$ cat config.mk
export PLATFORM = ihp-sg13g2
export DESIGN_NAME = read_empty
export DESIGN_NICKNAME = d
export VERILOG_FILES = /design/src/rtl/read_empty.sv
export SDC_FILE = /design/constraint.sdc
export NUM_CORES = 1
export LEC_CHECK = 0
export BUFFER_PORTS_ARGS = -buffer_cell sg13g2_buf_2
export CAP_MARGIN = 30
export CORE_MARGIN = 30
export CORE_UTILIZATION = 35
export CTS_CLUSTER_DIAMETER = 60
export CTS_CLUSTER_SIZE = 8
export DETAILED_ROUTE_END_ITERATION = 7
export PLACE_DENSITY_LB_ADDON = 0.1
export REMOVE_ABC_BUFFERS = 1
export SLEW_MARGIN = 10
export SYNTH_ARGS = -nofsm -noshare
export SYNTH_HDL_FRONTEND = slang
export SYNTH_SLANG_ARGS = --single-unit
$ cat constraint.sdc
create_clock -name rclk -period 1.7 [get_ports rclk]
set_input_delay 0.17 -clock rclk [delete_from_list [all_inputs] [get_ports rclk]]
set_output_delay 0.17 -clock rclk [all_outputs]
set_load 0.03 [all_outputs]
$ cat src/rtl/read_empty.sv
// Read-domain half of an asynchronous FIFO: binary/Gray read pointer, registered
// empty flag, occupancy count, sticky underflow flag and optional almost-empty flag.
// Optional feature: define READ_EMPTY_ALMOST_EN to build the almost-empty flag;
// otherwise ralmost_empty is tied low.
module read_empty #(
   parameter int unsigned ADDRESS_BITS       = 4,
   parameter int unsigned ALMOST_EMPTY_LEVEL = 2
) (
   input  logic                    rclk,
   input  logic                    rrst,
   input  logic                    rinc,
   input  logic [ADDRESS_BITS:0]   rq2_write_ptr,
   output logic [ADDRESS_BITS-1:0] raddr,
   output logic [ADDRESS_BITS:0]   rptr,
   output logic                    rempty,
   output logic [ADDRESS_BITS:0]   rcount,
   output logic                    runderflow,
   output logic                    ralmost_empty
);

   localparam int unsigned PtrW = ADDRESS_BITS + 1;

   // A level above the depth would make the flag permanently set.
   if (ALMOST_EMPTY_LEVEL > (1 << ADDRESS_BITS)) begin : g_bad_level
      $error("read_empty: ALMOST_EMPTY_LEVEL exceeds FIFO depth");
   end

   logic [PtrW-1:0] rbin;
   logic [PtrW-1:0] rbinnext;
   logic [PtrW-1:0] rgraynext;
   logic [PtrW-1:0] wbin_s;
   logic [PtrW-1:0] occ_next;
   logic            pop;

   assign raddr = rbin[ADDRESS_BITS-1:0];

   // Next read pointer (binary and Gray), synchronized write pointer in binary,
   // and the occupancy that will hold after this edge.
   always_comb begin
      pop       = rinc & ~rempty;
      rbinnext  = rbin + {{ADDRESS_BITS{1'b0}}, pop};
      rgraynext = (rbinnext >> 1) ^ rbinnext;
      wbin_s    = '0;
      for (int i = 0; i < PtrW; i++) begin
         wbin_s[i] = ^(rq2_write_ptr >> i);
      end
      occ_next  = wbin_s - rbinnext;
   end

   // Pointer, empty flag, count and sticky underflow registers.
   always_ff @(posedge rclk) begin
      if (rrst) begin
         rbin       <= '0;
         rptr       <= '0;
         rempty     <= 1'b1;
         rcount     <= '0;
         runderflow <= 1'b0;
      end else begin
         rbin       <= rbinnext;
         rptr       <= rgraynext;
         // Compare against the next Gray pointer so empty asserts on the
         // same edge that retires the last entry.
         rempty     <= (rgraynext == rq2_write_ptr);
         rcount     <= occ_next;
         runderflow <= runderflow | (rinc & rempty);
      end
   end

`ifdef READ_EMPTY_ALMOST_EN
   localparam logic [PtrW-1:0] AlmostLevel = PtrW'(ALMOST_EMPTY_LEVEL);

   logic almost_q;

   // Almost-empty flag tracks the same next-state occupancy as rcount.
   always_ff @(posedge rclk) begin
      if (rrst) begin
         almost_q <= 1'b1;
      end else begin
         almost_q <= (occ_next <= AlmostLevel);
      end
   end

   assign ralmost_empty = almost_q;
`else
   assign ralmost_empty = 1'b0;
`endif

endmodule
==> results of run 1 <==
[logic make-up after synthesis]
logic type	Yosys count	synth area share
buf+inv	6	0.0211
xor+xnor	22	0.177
mux	4	0.0401
other cells	2	0.00802
simple gates	49	0.245
compound gates	14	0.0762
flops	16	0.433
[critical path, cell delays in order (launching register included)]
cell      delay, ns
dfrbpq_1       0.22
nand3b_1       0.21
nor3_2         0.22
xor2_1         0.24
mux2_1         0.14
a221oi_1       0.09
nor4_1         0.17
or2_1          0.10
[flip-flops by register name, indices dropped and copies added (netlist names)]
register / cells
rptr: 4
rempty: 1
rbin: 5
runderflow: 1
rcount: 5
[Yosys cell counts, drive strengths merged]
master / count
dfrbpq: 16
nor2: 16
xnor2: 15
nor2b: 8
xor2: 7
o21ai: 6
and2: 5
a21oi: 4
mux2: 4
nand2: 4
a22oi: 3
buf: 3
inv: 3
nand3: 3
nor3: 3
nand4: 2
or2: 2
or3: 2
a221oi: 1
nand2b: 1
nand3b: 1
nor4: 1
or4: 1
tiehi: 1
tielo: 1
[where the power goes]
part / switching (µW) / internal [µW]
registers: 6.27 / 543
clock network: 83.1 / 108
logic: 92.3 / 63.7
[metrics by stage]
stage / utilization / hold slack, ns / power, µW
after floorplan: - / 0.223 / 661
after global placement: 0.440 / 0.272 / 711
after detailed placement: 0.440 / 0.275 / 713
after CTS: 0.455 / 0.133 / 909
after global routing: 0.455 / 0.142 / 936
final: 0.455 / 0.137 / 896
[final cells by class]
class	count	area, µm²	share of cell area
multi-input cells	89	973	0.439
flip-flops and latches	16	784	0.354
repair buffers	28	245	0.111
tie cells	17	123	0.0557
clock buffers	5	72.6	0.0328
inverters	3	16.3	0.00738
[final timing paths]
path	start	endpoint	slack (ns)	depth (start not counted)
setup / recovery	rempty	rempty	0.20	7
hold / removal	rrst	rbin[4]	0.14	2
setup reg to reg	rempty	rempty	0.20	7
hold reg to reg	runderflow	runderflow	0.28	2
[routing by layer]
metal / up-vias / track usage / share of wire
Metal1: 464 / - / -
Metal2: 342 / 0.0626 / 0.50
Metal3: 6 / 0.0516 / 0.49
Metal4: 0 / 0 / 0.013
Metal5: - / 0 / 0
==> results.sh, run 1 <==
export IMPL_critPathRequiredTime_ns=1.77
export IMPL_dr_pass1_iters=4
export IMPL_rows=18
export IMPL_ios=25
export IMPL_ys_warnings_count=1
export IMPL_synth_top_area_frac=0.433
export IMPL_p_per_area_nw_per_um2=405
export IMPL_start_util=0.372
export IMPL_post_dp_cell_area_um2=2140
export IMPL_crit_type="flop to flop"
export IMPL_start_kind="flop"
export IMPL_hold_buffers=0
export IMPL_postLayoutSetupSlackWorst_ns=0.205
export IMPL_fin_nets=168
export IMPL_cts_setup_buffers=0
export IMPL_grt_pass1_wl_mm=5.39
export IMPL_yosysSeqAreaShare=0.433
export IMPL_drcViolationCount=0
export IMPL_syn_avg_cell_area_um2=16.0
export IMPL_critPathMaxFanout=5
export IMPL_drv_cap=0
export IMPL_finalHoldViolCount=0
export IMPL_finClkSkew_ns=0.00356
export IMPL_postSynthCellCount=113
export IMPL_nWellTaps=0
export IMPL_min_period_ns=1.50
export IMPL_tns_ns=0
export IMPL_ir_drop_uv=2580
export IMPL_hp_class="input pin to flop"
export IMPL_dp_hpwl_mm=2.88
export IMPL_post_route_cell_area_um2=2210
export IMPL_yosysTopAreaCell="dfrbpq_1"
export IMPL_cts_buffers=5
export IMPL_grt_ovfl_total=0
export IMPL_dr_wl_metal4_um=43
export IMPL_wl_per_cell_um=21.4
export IMPL_coreArea_um2=4870
export IMPL_netlist_area_um2=1810
export IMPL_synth_cell_types=28
export IMPL_dp_cells=153
export IMPL_worst_pin_slew_ns=0.373
export IMPL_p_leak_uw=0.174
export IMPL_slew_viol_final=0
export IMPL_final_common_cell="buf_2"
export IMPL_critPathArrivalTime_ns=1.56
export IMPL_cts_htree_levels=2
export IMPL_stdcell_count=158
export IMPL_die_w_um=132
export IMPL_clk_pin_slew_worst_paths_ns=0.04
export IMPL_dieArea_um2=17400
export IMPL_synth_seq_cells=16
export IMPL_syn2layout_area_growth_pct=22.4
export IMPL_rsz0062_at_grt="no"
export IMPL_status="finished, final reports clean"
export IMPL_port_buffers=23
export IMPL_fmax_mhz=669
export IMPL_synthTopCellsByArea="dfrbpq_1, xnor2_1, nor2_1, xor2_1, mux2_1"
export IMPL_avgViaCountPerCell=5.14
export IMPL_grt_max_degree=9
export IMPL_die_y_um=132
export IMPL_cts_root_buf="buf_4"
export IMPL_clockBufferDepth=2
export IMPL_drive_above_1_share=0.196
export IMPL_track_usage=0.0283
export IMPL_n_antenna_cell=0
export IMPL_nFillCells=307
export IMPL_grt_antenna_before_repair=0
export IMPL_drtIter0Drc=35
export IMPL_final_cell_mix="buf_2, nor2_1, dfrbpq_1, tiehi, xnor2_1"
export IMPL_pre_cts_ws_ns=0.175
export IMPL_wirelength_metal2_mm=1.69
export IMPL_endpoint_kind="flop"
export IMPL_clk_insertion_delay_late_ns=0.18
export IMPL_cts_sinks=16
export IMPL_cts_resized=0
export IMPL_num_vias=812
export IMPL_wl_metal3_mm=1.64
export IMPL_ant_nets=0
export IMPL_slew_headroom=0.851
export IMPL_fin_crit_sh=0.880
export IMPL_cts_tree="built"
export IMPL_grt_pass1_vias=905
export IMPL_setup_viol=0
export IMPL_drt_total_wl_mm=3.38
export IMPL_gp_congestion=0.503
export IMPL_drv_fanout=0
Note: power is estimated with default switching activity, not from simulation.
==> run 2, diff against run 1 <==
--- a/config.mk
+++ b/config.mk
@@ -12,6 +12,7 @@
 export CTS_CLUSTER_DIAMETER = 60
 export CTS_CLUSTER_SIZE = 8
 export DETAILED_ROUTE_END_ITERATION = 7
+export MAX_ROUTING_LAYER = Metal4
 export PLACE_DENSITY_LB_ADDON = 0.1
 export REMOVE_ABC_BUFFERS = 1
 export SLEW_MARGIN = 10
==> run 2 against run 1 <==
Cell count unchanged; routed wire length about the same; critical path depth did not move; fmax is 0.19% lower; die area unchanged; non-clock buffer count unchanged; critical path type unchanged.
==> results.sh, run 2 (synthesized netlist as in run 1, its figures left out) <==
export IMPL_grt_max_degree=9
export IMPL_nWellTaps=0
export IMPL_avgViaCountPerCell=5.12
export IMPL_dp_hpwl_mm=2.88
export IMPL_min_period_ns=1.50
export IMPL_clockBufferDepth=2
export IMPL_fin_crit_sh=0.881
export IMPL_track_usage=0.0392
export IMPL_tns_ns=0
export IMPL_n_antenna_cell=0
export IMPL_cts_resized=0
export IMPL_cts_sinks=16
export IMPL_dr_pass1_iters=3
export IMPL_hp_class="input pin to flop"
export IMPL_final_cell_mix="buf_2, nor2_1, dfrbpq_1, tiehi, xnor2_1"
export IMPL_worst_pin_slew_ns=0.373
export IMPL_cts_root_buf="buf_4"
export IMPL_grt_ovfl_total=0
export IMPL_fin_nets=168
export IMPL_critPathMaxFanout=5
export IMPL_drt_total_wl_mm=3.38
export IMPL_endpoint_kind="flop"
export IMPL_wl_per_cell_um=21.4
export IMPL_slew_viol_final=0
export IMPL_cts_tree="built"
export IMPL_die_y_um=132
export IMPL_p_leak_uw=0.174
export IMPL_largest_registers="rbin (5), rcount (5), rptr (4)"
export IMPL_intPower_uw=714
export IMPL_p_per_area_nw_per_um2=405
export IMPL_ir_drop_uv=2580
export IMPL_ant_nets=0
export IMPL_port_buffers=23
export IMPL_grt_pass1_wl_mm=5.39
export IMPL_dieArea_um2=17400
export IMPL_dp_cells=153
export IMPL_drv_fanout=0
export IMPL_rsz0062_at_grt="no"
export IMPL_slew_headroom=0.851
export IMPL_swShare=0.204
export IMPL_grt_antenna_before_repair=0
export IMPL_critPathRequiredTime_ns=1.77
export IMPL_fin_worst_hold_slack_ns=0.139
export IMPL_clk_insertion_delay_late_ns=0.18
export IMPL_status="finished, final reports clean"
export IMPL_syn2layout_area_growth_pct=22.4
export IMPL_rows=18
export IMPL_grt_pass1_vias=907
export IMPL_hold_depth=2
export IMPL_gp_congestion=0.621
export IMPL_final_common_cell="buf_2"
export IMPL_cts_setup_buffers=0
export IMPL_drv_cap=0
export IMPL_cts_buffers=5
export IMPL_power_share_sequential=0.612
export IMPL_rrSetupSlack_ns=0.20
export IMPL_stdcell_count=158
export IMPL_crit_type="flop to flop"
export IMPL_fmax_mhz=668
export IMPL_coreArea_um2=4870
export IMPL_hold_buffers=0
export IMPL_finClkSkew_ns=0.00459
export IMPL_drcViolationCount=0
export IMPL_cts_htree_levels=2
export IMPL_start_kind="flop"
export IMPL_finalHoldViolCount=0
export IMPL_critPathArrivalTime_ns=1.56
export IMPL_drtIter0Drc=29
export IMPL_start_util=0.372
export IMPL_die_w_um=132
export IMPL_reg2reg_depth=7
export IMPL_ios=25
export IMPL_p_sw_uw=183
export IMPL_clk_pin_slew_worst_paths_ns=0.04
export IMPL_setup_viol=0
export IMPL_num_vias=809
export IMPL_drive_above_1_share=0.196
export IMPL_p_clk_frac=0.214
export IMPL_nFillCells=307
export IMPL_combPwrFrac=0.174
## run 2: cell counts in the layout (fill, tap and decap cells not counted)
No cell type changed its count.
## run 2: final timing paths
path / end / start
max reg2reg: rempty / rempty
min: rbin[4] / rrst
max: rempty / rempty
min reg2reg: runderflow / runderflow
## run 2: critical path, stage by stage (launching register included)
cell and delay (ns):
dfrbpq_1 0.22, nand3b_1 0.21, nor3_2 0.22, xor2_1 0.24, mux2_1 0.14, a221oi_1 0.09
nor4_1 0.17, or2_1 0.10
## run 2: routing by layer
layer / GRT usage / vias to the layer above / routed length (µm) / part of all wire
Metal5: - / - / 0 / 0
Metal4: 0 / 0 / 43 / 0.013
Metal3: 0.0516 / 6 / 1640 / 0.49
Metal2: 0.0626 / 339 / 1690 / 0.50
Metal1: - / 464 / - / -
## run 2: area by class of cell
type	count	area [µm²]	area share
Multi-Input combinational cell	89	973	0.439
Sequential cell	16	784	0.354
Inverter	3	16.3	0.00738
Timing Repair Buffer	28	245	0.111
Clock buffer	5	72.6	0.0328
Tie cell	17	123	0.0557
## run 2: power by group through the flow
stage | Combinational [µW] | Sequential [µW] | Clock, µW
final | 156 | 549 | 192
after global routing | 173 | 550 | 213
after CTS | 159 | 549 | 200
after detailed placement | 159 | 554 | 0
after global placement | 158 | 553 | 0
after floorplan | 80.2 | 581 | 0
## run 2: metrics by stage
step	total power (µW)	setup slack [ns]	cell area, µm²	util
3_5_place_dp	713	0.175	2140	0.440
2_1_floorplan	661	0.256	1900	-
5_1_grt	936	0.0704	2210	0.455
4_1_cts	909	0.197	2210	0.455
3_3_place_gp	711	0.232	2140	0.440
6_report	897	0.202	2210	0.455
